**config.mk**
```make
export PLATFORM = asap7
export DESIGN_NAME = edge_detect_multi
export DESIGN_NICKNAME = d
export VERILOG_FILES = /design/src/rtl/edge_detect_multi_pkg.sv /design/src/rtl/edge_detect_multi_channel.sv /design/src/rtl/edge_detect_multi.sv
export SDC_FILE = /design/constraint.sdc
export NUM_CORES = 1
export LEC_CHECK = 0
export BUFFER_PORTS_ARGS = -buffer_cell BUFx2_ASAP7_75t_R
export CORE_ASPECT_RATIO = 0.75
export CORE_MARGIN = 1
export CORE_UTILIZATION = 35
export CORNER = BC
export DETAILED_ROUTE_END_ITERATION = 10
export HOLD_SLACK_MARGIN = 12.0
export PLACE_DENSITY = 0.59
export SLEW_MARGIN = 5
export SYNTH_ARGS = -nofsm -noshare
export SYNTH_HDL_FRONTEND = slang
export SYNTH_HIERARCHICAL = 1
export SYNTH_MINIMUM_KEEP_SIZE = 0
export SYNTH_SLANG_ARGS = --single-unit
```
**constraint.sdc**
```tcl
# times in ps, capacitances in fF
create_clock -name CLK -period 160 [get_ports CLK]
set_input_delay 0 -clock CLK [delete_from_list [all_inputs] [get_ports CLK]]
set_output_delay 0 -clock CLK [all_outputs]
set_load 3 [all_outputs]
```
**src/rtl/edge_detect_multi_pkg.sv**
```systemverilog
// rtl/edge_detect_multi_pkg.sv - shared types for the multi-channel edge detector
//
// Purpose: edge mode and debounce state enumerations, plus the helper that
//          decides whether an accepted edge of a given direction produces a
//          tick under a given mode.
// Ports:   none (package)

package edge_detect_pkg;

  typedef enum bit [1:0] {
    EDGE_OFF  = 2'd0,
    EDGE_RISE = 2'd1,
    EDGE_FALL = 2'd2,
    EDGE_BOTH = 2'd3
  } edge_mode_t;

  typedef enum bit [1:0] {
    S_LOW    = 2'd0,
    S_CHK_HI = 2'd1,
    S_HIGH   = 2'd2,
    S_CHK_LO = 2'd3
  } deb_state_t;

  function automatic logic mode_allows(input edge_mode_t m, input logic rising);
    if (m == EDGE_BOTH) return 1'b1;
    if (rising)         return (m == EDGE_RISE);
    return (m == EDGE_FALL);
  endfunction

endpackage

```
**src/rtl/edge_detect_multi_channel.sv**
```systemverilog
// rtl/edge_detect_multi_channel.sv - one channel: synchroniser, debounce FSM, tick, pending
//
// Purpose: brings one asynchronous level into the CLK domain, requires the new
//          level to hold for DEBOUNCE_CYCLES synced cycles before accepting it,
//          and reports accepted edges as a Mealy tick plus a sticky pending flag.
// Ports:   CLK     - clock, rising edge
//          reset   - asynchronous, active-high
//          level   - raw asynchronous input level
//          mode    - edge_mode_t selecting which accepted edges tick
//          clr     - synchronous clear of pending (tick in the same cycle wins)
//          tick    - one-cycle pulse during the accept cycle
//          stable  - debounced level
//          pending - sticky event flag

module edge_channel
  import edge_detect_pkg::*;
#(
  parameter int SYNC_STAGES     = 2,
  parameter int DEBOUNCE_CYCLES = 4
) (
  input  logic       CLK,
  input  logic       reset,
  input  logic       level,
  input  logic [1:0] mode,
  input  logic       clr,
  output logic       tick,
  output logic       stable,
  output logic       pending
);

  localparam int            CW       = $clog2(DEBOUNCE_CYCLES + 1);
  localparam logic [CW-1:0] CNT_LAST = CW'(DEBOUNCE_CYCLES - 1);
  localparam logic [CW-1:0] CNT_ONE  = CW'(1);
  localparam bit            DEB_ONE  = (DEBOUNCE_CYCLES == 1);

  logic [SYNC_STAGES-1:0] r_sync;
  deb_state_t             r_state;
  logic [CW-1:0]          r_cnt;
  logic                   r_pending;

  logic       w_s;
  logic       w_accept_rise;
  logic       w_accept_fall;
  logic       w_tick;
  edge_mode_t w_mode;

  assign w_mode = edge_mode_t'(mode);
  assign w_s    = r_sync[SYNC_STAGES-1];

  always_ff @(posedge CLK or posedge reset) begin
    if (reset) r_sync <= '0;
    else       r_sync <= {r_sync[SYNC_STAGES-2:0], level};
  end

  // Accept fires in the cycle that holds the DEBOUNCE_CYCLES-th consecutive
  // sample of the new level; with a single-cycle debounce that is the first.
  always_comb begin
    w_accept_rise = 1'b0;
    w_accept_fall = 1'b0;
    case (r_state)
      S_LOW:    w_accept_rise = w_s && DEB_ONE;
      S_CHK_HI: w_accept_rise = w_s && (r_cnt == CNT_LAST);
      S_HIGH:   w_accept_fall = !w_s && DEB_ONE;
      S_CHK_LO: w_accept_fall = !w_s && (r_cnt == CNT_LAST);
      default: ;
    endcase
  end

  assign w_tick = !reset &&
                  ((w_accept_rise && mode_allows(w_mode, 1'b1)) ||
                   (w_accept_fall && mode_allows(w_mode, 1'b0)));

  always_ff @(posedge CLK or posedge reset) begin
    if (reset) begin
      r_state <= S_LOW;
      r_cnt   <= '0;
    end else begin
      case (r_state)
        S_LOW: if (w_s) begin
          if (w_accept_rise) begin
            r_state <= S_HIGH;
            r_cnt   <= '0;
          end else begin
            r_state <= S_CHK_HI;
            r_cnt   <= CNT_ONE;
          end
        end
        S_CHK_HI: begin
          if (!w_s) begin
            r_state <= S_LOW;
            r_cnt   <= '0;
          end else if (w_accept_rise) begin
            r_state <= S_HIGH;
            r_cnt   <= '0;
          end else begin
            r_cnt <= r_cnt + CNT_ONE;
          end
        end
        S_HIGH: if (!w_s) begin
          if (w_accept_fall) begin
            r_state <= S_LOW;
            r_cnt   <= '0;
          end else begin
            r_state <= S_CHK_LO;
            r_cnt   <= CNT_ONE;
          end
        end
        S_CHK_LO: begin
          if (w_s) begin
            r_state <= S_HIGH;
            r_cnt   <= '0;
          end else if (w_accept_fall) begin
            r_state <= S_LOW;
            r_cnt   <= '0;
          end else begin
            r_cnt <= r_cnt + CNT_ONE;
          end
        end
        default: begin
          r_state <= S_LOW;
          r_cnt   <= '0;
        end
      endcase
    end
  end

  // Set has priority so a clear issued alongside a new event never loses it.
  always_ff @(posedge CLK or posedge reset) begin
    if (reset)       r_pending <= 1'b0;
    else if (w_tick) r_pending <= 1'b1;
    else if (clr)    r_pending <= 1'b0;
  end

  assign tick    = w_tick;
  assign stable  = (r_state == S_HIGH) || (r_state == S_CHK_LO);
  assign pending = r_pending;

endmodule

```
**src/rtl/edge_detect_multi.sv**
```systemverilog
// rtl/edge_detect_multi.sv - multi-channel debounced edge detector top
//
// Purpose: CHANNELS independent edge_channel instances plus the OR of their
//          pending flags.
// Ports:   CLK         - clock, rising edge
//          reset       - asynchronous, active-high
//          level       - [CHANNELS] raw asynchronous levels
//          mode        - [2*CHANNELS] edge_mode_t per channel, bits [2i+1:2i]
//          clr         - [CHANNELS] pending clears
//          tick        - [CHANNELS] one-cycle edge pulses (combinational)
//          stable      - [CHANNELS] debounced levels
//          pending     - [CHANNELS] sticky event flags
//          any_pending - OR of pending

module edge_detect_multi
  import edge_detect_pkg::*;
#(
  parameter int CHANNELS        = 4,
  parameter int SYNC_STAGES     = 2,
  parameter int DEBOUNCE_CYCLES = 4
) (
  input  logic                  CLK,
  input  logic                  reset,
  input  logic [CHANNELS-1:0]   level,
  input  logic [2*CHANNELS-1:0] mode,
  input  logic [CHANNELS-1:0]   clr,
  output logic [CHANNELS-1:0]   tick,
  output logic [CHANNELS-1:0]   stable,
  output logic [CHANNELS-1:0]   pending,
  output logic                  any_pending
);

  for (genvar g = 0; g < CHANNELS; g++) begin : g_ch
    edge_channel #(
      .SYNC_STAGES    (SYNC_STAGES),
      .DEBOUNCE_CYCLES(DEBOUNCE_CYCLES)
    ) u_ch (
      .CLK    (CLK),
      .reset  (reset),
      .level  (level[g]),
      .mode   (mode[2*g +: 2]),
      .clr    (clr[g]),
      .tick   (tick[g]),
      .stable (stable[g]),
      .pending(pending[g])
    );
  end

  assign any_pending = |pending;

endmodule

```
# Yosys cells after proc, flatten, opt, wreduce, memory -nomap -nowiden
# Cells that the tools add are included.
# W data, S select, Z words.
[word_totals] elab_cells=218 ff_bits=32 input_bits=18
[classes] add_sub_neg=4 n_reduce_logical=50 muxes=104 n_eq_ne=44
[ops] operator="$mux W3" n=24
[ops] operator="$mux W2" n=32
[ops] operator="$pmux W3 S4" n=4
[ops] operator="$mux W1" n=40
[ops] operator="$eq A2 B2 Y1 const B" n=16
[ops] operator="$pmux W2 S4" n=4
[ops] operator="$logic_and A1 B1 Y1" n=20
[ops] operator="$eq A2 B1 Y1 const B" n=8
[ops] operator="$reduce_and A4 Y1" n=4
[ops] operator="$add A3 B1 Y3 const B" n=4
[ops] operator="$eq A3 B2 Y1 const B" n=4
[ops] operator="$ne A3 B1 Y1 const B" n=4
[ops] operator="$ne A3 B3 Y1 const B" n=4
[ops] operator="$logic_not A2 Y1" n=4
[ops] operator="$logic_or A1 B1 Y1" n=8
[ops] operator="$ne A2 B1 Y1 const B" n=4
[ops] operator="$ne A2 B2 Y1 const B" n=4
[ops] operator="$reduce_and A2 Y1" n=4
[ops] operator="$reduce_bool A2 Y1" n=4
[ops] operator="$logic_not A1 Y1" n=5
[ops] operator="$reduce_or A4 Y1" n=1

# Logic depth before layout (Yosys ltp)
# Gate-level depths: netlist of the first run.
[logic_depth] ltp_word=7 depth_mapped=5

# By module
# The synthesis of the first run kept the hierarchy.
[modules_own_cells] module="edge_channel" cells_per_inst=37 n_inst=4 area_each_um2=5.599
[modules_own_cells] module="edge_detect_multi" cells_per_inst=1 n_inst=1 area_each_um2=0.102

# Worst setup path before layout of the first run
# OpenSTA, ideal clock, no wires.
[synth_timing] path_type="register to register" startpoint="reg g_ch[2].u_ch.r_cnt[0]" endpoint="reg g_ch[2].u_ch.r_pending" setup_time_ps=14.7 arrival_ps=134.4 required_time_ps=145.3 stages_incl_launch_ff=6 n_path_buf=1 synth_period_minus_slack_ps=149.0 path_slack_ps=11.0 path_cell_list="DFFASRHQNx1 -> NOR2x2 -> AND3x2 -> OA211x2 -> BUFx6f -> AO21x2"
[synth_via] elab_chain_cells=7
[synth_lines] item="from (decl)" line_no="edge_detect_multi_channel.sv:38" source="logic [CW-1:0] r_cnt;"
[synth_lines] item="from (signal assigned)" line_no="edge_detect_multi_channel.sv:96" source="r_cnt <= r_cnt + CNT_ONE;"
[synth_lines] item="from (signal assigned)" line_no="edge_detect_multi_channel.sv:116" source="r_cnt <= r_cnt + CNT_ONE;"
[synth_lines] item="$eq A3 B2 Y1 (*)" line_no="edge_detect_multi_channel.sv:62, edge_detect_multi_channel.sv:64"
[synth_lines] item="$logic_and A1 B1 Y1 (on tied branches)" line_no="edge_detect_multi_channel.sv:62, edge_detect_multi_channel.sv:64"
[synth_lines] item="$mux W1" line_no="edge_detect_multi_channel.sv:60" source="case (r_state)"
[synth_lines] item="$logic_and A1 B1 Y1 (on tied branches)" line_no="edge_detect_multi_channel.sv:70, edge_detect_multi_channel.sv:71"
[synth_lines] item="$logic_or A1 B1 Y1 (*)" line_no="edge_detect_multi_channel.sv:70" source="((w_accept_rise && mode_allows(w_mode, 1'b1)) ||"
[synth_lines] item="$logic_and A1 B1 Y1 (*)" line_no="edge_detect_multi_channel.sv:69" source="assign w_tick = !reset &&"
[synth_lines] item="net tick[2]" line_no="edge_detect_multi.sv:27" source="output logic [CHANNELS-1:0] tick,"
[synth_lines] item="$mux W1 or $reduce_bool A2 Y1 (tied branches)"
[synth_lines] item="to (signal assigned)" line_no="edge_detect_multi_channel.sv:129" source="if (reset) r_pending <= 1'b0;"
[synth_lines] item="to (signal assigned)" line_no="edge_detect_multi_channel.sv:130" source="else if (w_tick) r_pending <= 1'b1;"
[synth_lines] item="to (signal assigned)" line_no="edge_detect_multi_channel.sv:131" source="else if (clr) r_pending <= 1'b0;"
[synth_lines] item="to (decl)" line_no="edge_detect_multi_channel.sv:39" source="logic r_pending;"
# Mark *: on every way through the listed nets, which the timed path passes. The rest lies on a longest branch.
# A chain may end at the register's enable or synchronous reset.

# Worst setup path after layout of the first run
[layout_timing] startpoint="reg g_ch[1].u_ch.r_cnt[1]" endpoint="out tick[1]"
[layout_via] elab_chain_cells=6
[layout_lines] item="from (decl)" line_no="edge_detect_multi_channel.sv:38"
[layout_lines] item="from (signal assigned)" line_no="edge_detect_multi_channel.sv:96"
[layout_lines] item="from (signal assigned)" line_no="edge_detect_multi_channel.sv:116"
[layout_lines] item="$eq A3 B2 Y1 (*)" line_no="edge_detect_multi_channel.sv:62, edge_detect_multi_channel.sv:64"
[layout_lines] item="$logic_and A1 B1 Y1 (on tied branches)" line_no="edge_detect_multi_channel.sv:62, edge_detect_multi_channel.sv:64"
[layout_lines] item="$mux W1" line_no="edge_detect_multi_channel.sv:60"
[layout_lines] item="$logic_and A1 B1 Y1 (on tied branches)" line_no="edge_detect_multi_channel.sv:70, edge_detect_multi_channel.sv:71"
[layout_lines] item="$logic_or A1 B1 Y1 (*)" line_no="edge_detect_multi_channel.sv:70"
[layout_lines] item="$logic_and A1 B1 Y1 (*)" line_no="edge_detect_multi_channel.sv:69"
[layout_lines] item="to (decl)" line_no="edge_detect_multi.sv:27"
# Every way passes the cells marked *; elsewhere a longest branch is shown, timed or not.

==> qor.yml, run 1 <==
status: "complete, but fails checks"
violations: "negative setup slack"
h-tree-depth: 2
initial_core_util_pct: 36.3
crit_chain: "NOR2x2, AND3x4, OA211x2, BUFx6f"
fin_crit_sh_pct: 104
dr_wl_m3_um: 175
via_per_inst: 5.01
post_drt_wl_per_cell_um: 1.24
cp-end-kind: "output port"
rsz0062_at_grt: "yes"
slowest_delay_ps: 53
clock_tree.root_cell: "BUFx2"
clk_pin_slew_ps: 26
clk_path_buf_depth: 2
leakage_uw: 0.0176
grt_max_degree: 12
critPathMaxFanout: 2
finalSetupViolCount: 4
hold_viol: 0
rows: 25
gp_congestion: 0.504
fin_ws_ps: -6.95
hold_class: "in -> async"
p_per_area_nw_per_um2: 39400
finalMaxSlewViolations: 0
die_w_um: 11.3
route.detailed.drc: 0
port_buffers: 30
tightest_slew_ps: 33.5
power_uw: 1310
grt_pass1_vias: 1598
max-vdd-ir-drop_uv: 8120
wl_m2_um: 175
yosys_register_bits: 32
slew_headroom_pct: 89.5
drt_iter0_drc: 15
dp_hpwl_um: 284
syn_inst: 149
diodes: 0
design.die.area_sq_um: 101
clock_sinks: 32
ys_seq_area_share_pct: 53.9
area_growth_pct: 47.4
routed_wl_um: 403
cp.required_ps: 160
syn_avg_cell_area_sq_um: 0.151
fin_skew_ps: 3.69
cts_made_buffers: 5
vias: 1623
cts_tree: "done"
fmax_mhz: 5990
track_usage_pct: 5.40
final_common_cell: "BUFx2"
worstSetupPathType: "reg -> out"
final_cell_mix: "BUFx2, INVx1, DFFASRHQNx1, TIEHIx1, BUFx3"
io_pins: 31
min_period_ps: 167
fin_tns_setup_ps: -23.5
grt_pass1_wl_um: 686
grt-ovfl-total: 0
drtPass1Iterations: 2
crit_path_start_kind: "register"
yosys_warnings: 36
die_y_um: 8.94
routed-wl-m4_um: 41
whs_ps: 14.2
maxCapViolations: 0
drive_gt1_share_pct: 50.0
yosysUniqueCellTypes: 17
crit_slowest_cell: "DFFASRHQNx1"
synthesis.area_sq_um: 22.5
ant_nets: 0
clk_latency_ps: 38
worst_ep_arrival_time_ps: 167
coreArea_sq_um: 62.0
fin_nets: 291
fillers: 343
==> registers in the layout, summed over array words and instances (netlist names) <==
register and cells:
g_ch.u_ch/r_sync 8, g_ch.u_ch/pending 4, g_ch.u_ch/r_cnt 12, g_ch.u_ch/r_state 8
==> final cells by class <==
| cell class | instances | area [sq um] | share of cell area [%] |
|---|---|---|---|
| inverter | 32 | 1.40 | 4.22 |
| tap | 50 | 1.46 | 4.40 |
| sequential | 32 | 12.1 | 36.6 |
| clock inverter | 2 | 0.160 | 0.484 |
| tie | 32 | 1.40 | 4.22 |
| clock buffer | 6 | 0.598 | 1.80 |
| multi-input combinational | 77 | 8.62 | 26.0 |
| timing repair buffer | 93 | 7.41 | 22.3 |
==> through the flow <==
stage	instances	setup WS, ps	utilization (%)	instance area (sq um)
finish	324	-6.95	53.5	33.2
floorplan	177	11.0	-	23.7
global placement	267	21.0	45.2	28.0
detailed placement	267	19.7	45.2	28.0
CTS	323	-9.97	53.1	32.9
global route	324	-11.7	53.5	33.2
==> final timing paths <==
kind	from	endpoint	slack (ps)	depth (start not counted)
max reg2reg	g_ch[1].u_ch/r_cnt[1]	g_ch[1].u_ch/pending	12	5
min in group CLK	level[3]	g_ch[3].u_ch/r_sync[0]	17	6
max in group asynchronous	reset	g_ch[1].u_ch/r_sync[0]	126	6
min	reset	g_ch[3].u_ch/r_cnt[1]	14	6
min reg2reg	g_ch[0].u_ch/r_sync[0]	g_ch[0].u_ch/r_sync[1]	30	1
max	g_ch[1].u_ch/r_cnt[1]	tick[1]	-7	4
==> cell usage after synthesis <==
| library cell | number | area (sq um) |
|---|---|---|
| AO21x2 | 4 | 0.408 |
| NAND2x1 | 12 | 1.05 |
| NOR2x2 | 4 | 0.583 |
| AND3x1 | 12 | 1.05 |
| AOI21x1 | 4 | 0.467 |
| DFFASRHQNx1 | 32 | 12.1 |
| OA21x2 | 8 | 0.816 |
| XNOR2x2 | 8 | 1.28 |
| OR3x4 | 4 | 0.525 |
| INVx1 | 32 | 1.40 |
| AND3x2 | 4 | 0.408 |
| TIEHIx1 | 4 | 0.175 |
| NOR2x1 | 8 | 0.700 |
| OA211x2 | 4 | 0.467 |
| AO21x1 | 4 | 0.350 |
| BUFx6f | 4 | 0.583 |
| OR4x1 | 1 | 0.102 |
==> worst max-delay path, delay by kind of cell (launching register included) <==
kind | cells | cell delay, ps
buffers and inverters | 1 | 14
and+or+nand+nor | 2 | 32
DFF | 1 | 53
AOI/OAI and AO/OA | 1 | 28
==> power breakdown <==
group          leakage (uW)  internal (uW)  switching [uW]  total (uW)
Combinational        0.0134            375             297         672
Clock              0.000560           91.6             113         205
Sequential          0.00362            361            70.2         431
Total                0.0176            827             481        1310
==> logic make-up after synthesis <==
| family | count (synthesis) | share of synthesized area [%] |
|---|---|---|
| DFF | 32 | 53.9 |
| and+or+nand+nor | 45 | 19.6 |
| AOI/OAI and AO/OA | 24 | 11.1 |
| buffers and inverters | 36 | 8.81 |
| xor gates and xnor gates | 8 | 5.70 |
| other | 4 | 0.778 |
==> timing repair <==
item	4_1_cts	5_1_grt
setup endpoints to repair	4	4
setup buffers	8	1
hold buffers	40	0
endpoints found under the hold margin	40	0
resized for setup	9	3
pin swaps	7	2
==> per-layer routing <==
layer	track usage (%)	part of all wire, %
M7	0	0
M6	0	0
M5	1.85	2.7
M4	2.68	10
M3	9.75	43
M2	12.3	43
No activity file was read; power rests on OpenSTA's default activity.
==> run 2, diff against run 1 <==
ABC_AREA = 1   (was unset)
CORE_UTILIZATION = 50   (was 35)
PLACE_DENSITY = 0.75   (was 0.59)
==> run 2 against run 1 <==
  * Cell count increased by 21%
  * The run still ends with negative setup slack unresolved
  * Clock power fell by 2%
  * Largest power group unchanged
  * Global-route usage increased by 2.0 points
==> qor.yml, run 2 <==
yosysTopAreaCell: "DFFASRHQNx1"
combinationalPowerShare_pct: 58.8
area_growth_pct: 42.7
final_common_cell: "BUFx2"
clk_path_buf_depth: 2
design.die.area_sq_um: 94.7
clk_pin_slew_ps: 24
track_usage_pct: 7.39
power_uw: 1570
tightest_slew_ps: 68.5
max-vdd-ir-drop_uv: 9380
worst_ep_arrival_time_ps: 162
grt_pass1_vias: 2091
die_y_um: 8.68
grt-ovfl-total: 0
status: "complete, but fails checks"
grt_pass1_wl_um: 921
cts_tree: "done"
timing.rr.start: "g_ch[0].u_ch/r_state[1]"
clock_tree.root_cell: "BUFx2"
io_pins: 31
finalMaxSlewViolations: 0
yosys-top-cells-area: "DFFASRHQNx1, OAI21x1, NOR2x2"
slowest_delay_ps: 54
yosysMostFrequentCell: "DFFASRHQNx1"
post_drt_wl_per_cell_um: 1.34
ys_seq_area_share_pct: 40.7
ant_nets: 0
critPathMaxFanout: 3
coreArea_sq_um: 57.4
yosys_register_bits: 32
h-tree-depth: 2
placed_cell_area_sq_um: 33.4
yosys_warnings: 36
p_seq_share_pct: 28.4
min_period_ps: 162
via_per_inst: 5.48
routed_wl_um: 528
synthFlopType: "DFFASRHQNx1"
reg2regPathDepth: 6
p_sw_share_pct: 46.2
slew_headroom_pct: 78.6
reg2reg_slack_ps: 1
fin_crit_sh_pct: 101
die_w_um: 10.9
largest_register: "g_ch.u_ch/r_cnt"
synth_top_area_share_pct: 40.7
crit_path_start_kind: "register"
p_sw_uw: 727
crit_slowest_cell: "DFFASRHQNx1"
synthTopCellsByCount: "DFFASRHQNx1, NAND2x1, OAI21x1"
grt_max_degree: 11
crit_top_cell: "NOR2x2"
cts_made_buffers: 5
syn_avg_cell_area_sq_um: 0.156
initial_core_util_pct: 51.9
async_reset_ff_share_pct: 100
diodes: 0
dp_hpwl_um: 347
synthesis.area_sq_um: 29.8
r2r-end: "g_ch[0].u_ch/pending"
route.detailed.drc: 0
syn_inst: 191
leakage_uw: 0.0235
intPower_uw: 845
fin_cells: 393
drive_gt1_share_pct: 53.6
hold_class: "in -> async"
whs_ps: 13.4
fin_nets: 362
vias: 2155
hold_viol: 0
top_regs: "g_ch.u_ch/r_cnt: 12 flops, g_ch.u_ch/r_state: 8 flops, g_ch.u_ch/r_sync: 8 flops"
clock_power_share_pct: 12.8
fmax_mhz: 6190
worstSetupPathType: "reg -> out"
cp-end-kind: "output port"
fin_ws_ps: -1.55
rsz0062_at_grt: "yes"
maxCapViolations: 0
yosysUniqueCellTypes: 20
cp.required_ps: 160
design_area_sq_um: 42.5
p_per_area_nw_per_um2: 37000
drt_iter0_drc: 15
rows: 24
port_buffers: 30
cp.depth: 5
crit_end: "tick[1]"
clk_latency_ps: 37
clock_sinks: 32
crit_buf_inv: 2
crit_chain: "BUFx3, NOR2x2, AOI22x1, NOR2x2, BUFx6f"
startpoint: "g_ch[1].u_ch/r_sync[1]"
final_cell_mix: "BUFx2, BUFx3, DFFASRHQNx1, TIEHIx1"
drtPass1Iterations: 3
crit_family: "flip-flops"
largest_register_ffs: 12
placedCellCount: 292
gp_congestion: 0.523
violations: "negative setup slack"
finalSetupViolCount: 3
fin_skew_ps: 3.39
## run 2: per-stage QoR
step           setup slack, ps  TNS, ps  utilization, %
6_report                 -1.55    -3.85            74.0
5_1_grt                  -8.19    -34.9            74.0
4_1_cts                 -0.353   -0.694            73.7
3_5_place_dp              19.2        0            58.3
3_3_place_gp              21.1        0            58.3
2_1_floorplan             37.4        0               -
## run 2: layout make-up
| type | instances | area, sq um |
|---|---|---|
| fillers | 276 | 14.9 |
| well taps | 48 | 1.40 |
| clock buffers | 7 | 0.671 |
| inverters | 28 | 1.63 |
| multi-input cells | 115 | 14.6 |
| repair buffers | 130 | 10.6 |
| flip-flops and latches | 32 | 12.1 |
| clock inverters | 1 | 0.0729 |
| tie cells | 32 | 1.40 |
## run 2: routing by layer
layer	routed length (um)	share of wire, %	vias to the layer above	global-route usage, %
M3	266	50	111	14.9
M2	196	37	1167	15.9
M4	45	8.5	25	2.84
M1	-	-	852	-
M7	0	0	-	0
M5	20	3.8	0	2.36
M6	0	0	0	0
## run 2: how the worst min path moves through the flow
stage,start,end,slack [ps]
final,reset,g_ch[1].u_ch/r_cnt[1],13
after global routing,reset,g_ch[0].u_ch/r_cnt[1],14
after CTS,mode[7],g_ch[3].u_ch/pending,12
after detailed placement,level[2],g_ch[2].u_ch/r_sync[0],1
after global placement,level[3],g_ch[3].u_ch/r_sync[0],1
after floorplan,level[0],g_ch[0].u_ch/r_sync[0],-10
## run 2: logic make-up after synthesis
family / count (synthesis) / synth area share (%)
buffers and inverters: 40 / 11.4
other: 4 / 0.588
AOI/OAI and AO/OA: 36 / 14.3
DFF: 32 / 40.7
and+or+nand+nor: 75 / 30.7
xor gates and xnor gates: 4 / 2.35
## run 2: repair_timing
| action | 4_1_cts | 5_1_grt |
|---|---|---|
| setup buffers | 36 | 2 |
| hold buffers | 55 | 0 |
| endpoints found under the hold margin | 40 | 0 |
| pin swaps | 7 | 3 |
| endpoints found under the setup margin | 4 | 5 |
| gates resized for setup | 12 | 1 |
## run 2: power by group through the flow
stage	clock network (uW)	logic (uW)	registers [uW]
finish	201	924	446
global route	210	962	451
CTS	204	914	445
detailed placement	0	672	506
floorplan	0	725	440
global placement	0	670	504
## run 2: worst reg2reg max path, stage by stage, from the launching register on
cell	delay, ps
DFFASRHQNx1	62
NOR2x1	18
AOI22x1	18
BUFx3	17
BUFx3	12
OAI21x1	8
BUFx2	15
==> run 3, diff against run 2 <==
BUFFER_PORTS_ARGS = -buffer_cell BUFx3_ASAP7_75t_R   (was -buffer_cell BUFx2_ASAP7_75t_R)
CORE_MARGIN = unset   (was 1)
==> run 3 against run 2 <==
  * The run still ends with negative setup slack unresolved
  * Count of clock-buffer cells in the layout down 1
  * Clock skew is essentially flat
  * Largest power group unchanged
  * Cell count is 0.25% higher
==> qor.yml, run 3 (synthesis gave the netlist of run 2 again) <==
whs_ps: 17.2
power_uw: 1600
clk_pin_slew_ps: 25
routed-wl-m4_um: 35
status: "complete, but fails checks"
rows: 24
fin_skew_ps: 3.40
crit_buf_inv: 2
diodes: 0
largest_register: "g_ch.u_ch/r_cnt"
drive_gt1_share_pct: 54.0
startpoint: "g_ch[3].u_ch/r_sync[1]"
wl_m2_um: 189
final_common_cell: "BUFx3"
rsz0062_at_grt: "yes"
crit_path_start_kind: "register"
p_per_area_nw_per_um2: 37200
port_buffers: 30
finalSetupViolCount: 4
crit_family: "flip-flops"
cp-end-kind: "output port"
finalMaxSlewViolations: 0
fmax_mhz: 6130
fin_nets: 363
cts_made_buffers: 5
die_w_um: 10.9
violations: "negative setup slack"
cts_tree: "done"
fin_crit_sh_pct: 102
critPathMaxFanout: 3
die_y_um: 8.68
vias: 2093
routed_wl_um: 531
slew_headroom_pct: 77.8
postLayoutCoreUtil_pct: 74.9
max-vdd-ir-drop_uv: 9160
ant_nets: 0
placedCellCount: 289
h-tree-depth: 2
route.detailed.drc: 0
coreArea_sq_um: 57.4
tightest_slew_ps: 71.1
cp.required_ps: 160
gp_congestion: 0.514
crit_slowest_cell: "DFFASRHQNx1"
design.die.area_sq_um: 94.7
min_period_ps: 163
post_drt_wl_per_cell_um: 1.35
via_per_inst: 5.31
hold_class: "in -> reg"
timing.rr.start: "g_ch[2].u_ch/r_sync[1]"
grt_max_degree: 12
min-delay-start: "level[2]"
drtPass1Iterations: 3
io_pins: 31
clk_path_buf_depth: 2
area_growth_pct: 44.4
worstSetupPathType: "reg -> out"
clock_sinks: 32
initial_core_util_pct: 51.9
fin_ws_ps: -3.07
grt-ovfl-total: 0
crit_chain: "BUFx6f, NOR2x2, AOI22x1, NOR2x2, BUFx6f"
largest_register_ffs: 12
grt_pass1_vias: 2121
top_regs: "g_ch.u_ch/r_cnt: 12 flops, g_ch.u_ch/r_state: 8 flops, g_ch.u_ch/r_sync: 8 flops"
fin_cells: 394
hold_viol: 0
slowest_delay_ps: 56
worst_ep_arrival_time_ps: 163
leakage_uw: 0.0243
clock_tree.root_cell: "BUFx2"
highest_layer: "M5"
dp_hpwl_um: 342
grt_pass1_wl_um: 922
maxCapViolations: 0
final_cell_mix: "BUFx3, BUFx2, DFFASRHQNx1, TIEHIx1"
dr_wl_m3_um: 286
clk_latency_ps: 38
track_usage_pct: 7.47
drt_iter0_drc: 39
==> run 3: cell count changes in the layout (fill, tap and decap cells not counted), sizes merged <==
cell	before	now
INV	29	30
==> run 3: worst min-delay path: stages <==
cell   delay (ps)
BUFx2          11
BUFx2          12
BUFx2          12
BUFx3          11
BUFx2          12
BUFx2          12
==> run 3: per-layer routing <==
metal	GRT usage (%)	vias to the layer above
M1	-	855
M2	15.0	1153
M3	16.0	66
M4	2.76	19
M5	2.41	0
M6	0	0
M7	0	-
==> run 3: final timing paths <==
check	endpoint	slack (ps)	cells past startpoint
max in group asynchronous	g_ch[0].u_ch/r_cnt[0]	96	8
min	g_ch[2].u_ch/r_sync[0]	17	6
min in group asynchronous	g_ch[2].u_ch/r_cnt[0]	25	6
max reg2reg	g_ch[2].u_ch/pending	5	7
max	tick[3]	-3	5
min reg2reg	g_ch[1].u_ch/r_sync[1]	30	1
==> run 3: timing repair <==
action	in CTS	in global routing
endpoints found under the setup margin	4	5
hold endpoints to repair	40	1
pin swaps	4	3
setup buffers	36	2
gates resized for setup	9	1
hold buffers	58	2
==> run 3: metrics by stage <==
stage	setup TNS, ps	worst slack (ps)	cell area, sq um
finish	-5.62	-3.07	43.0
global placement	0	22.6	33.6
global route	-29.4	-9.04	43.0
detailed placement	0	23.1	33.6
CTS	-3.07	-1.16	42.7
floorplan	0	37.4	31.0
==> run 3: area by class of cell <==
type	instances	area, sq um
flip-flops and latches	32	12.1
repair buffers	131	11.1
clock inverters	2	0.160
inverters	28	1.63
multi-input cells	115	14.6
fillers	275	14.4
clock buffers	6	0.598
well taps	48	1.40
tie cells	32	1.40
==> run 3: power by group <==
group / switching (uW) / internal (uW) / leakage (uW)
logic: 541 / 420 / 0.0201
clock network: 112 / 91.6 / 0.000560
registers: 82.1 / 351 / 0.00356
total: 735 / 863 / 0.0243
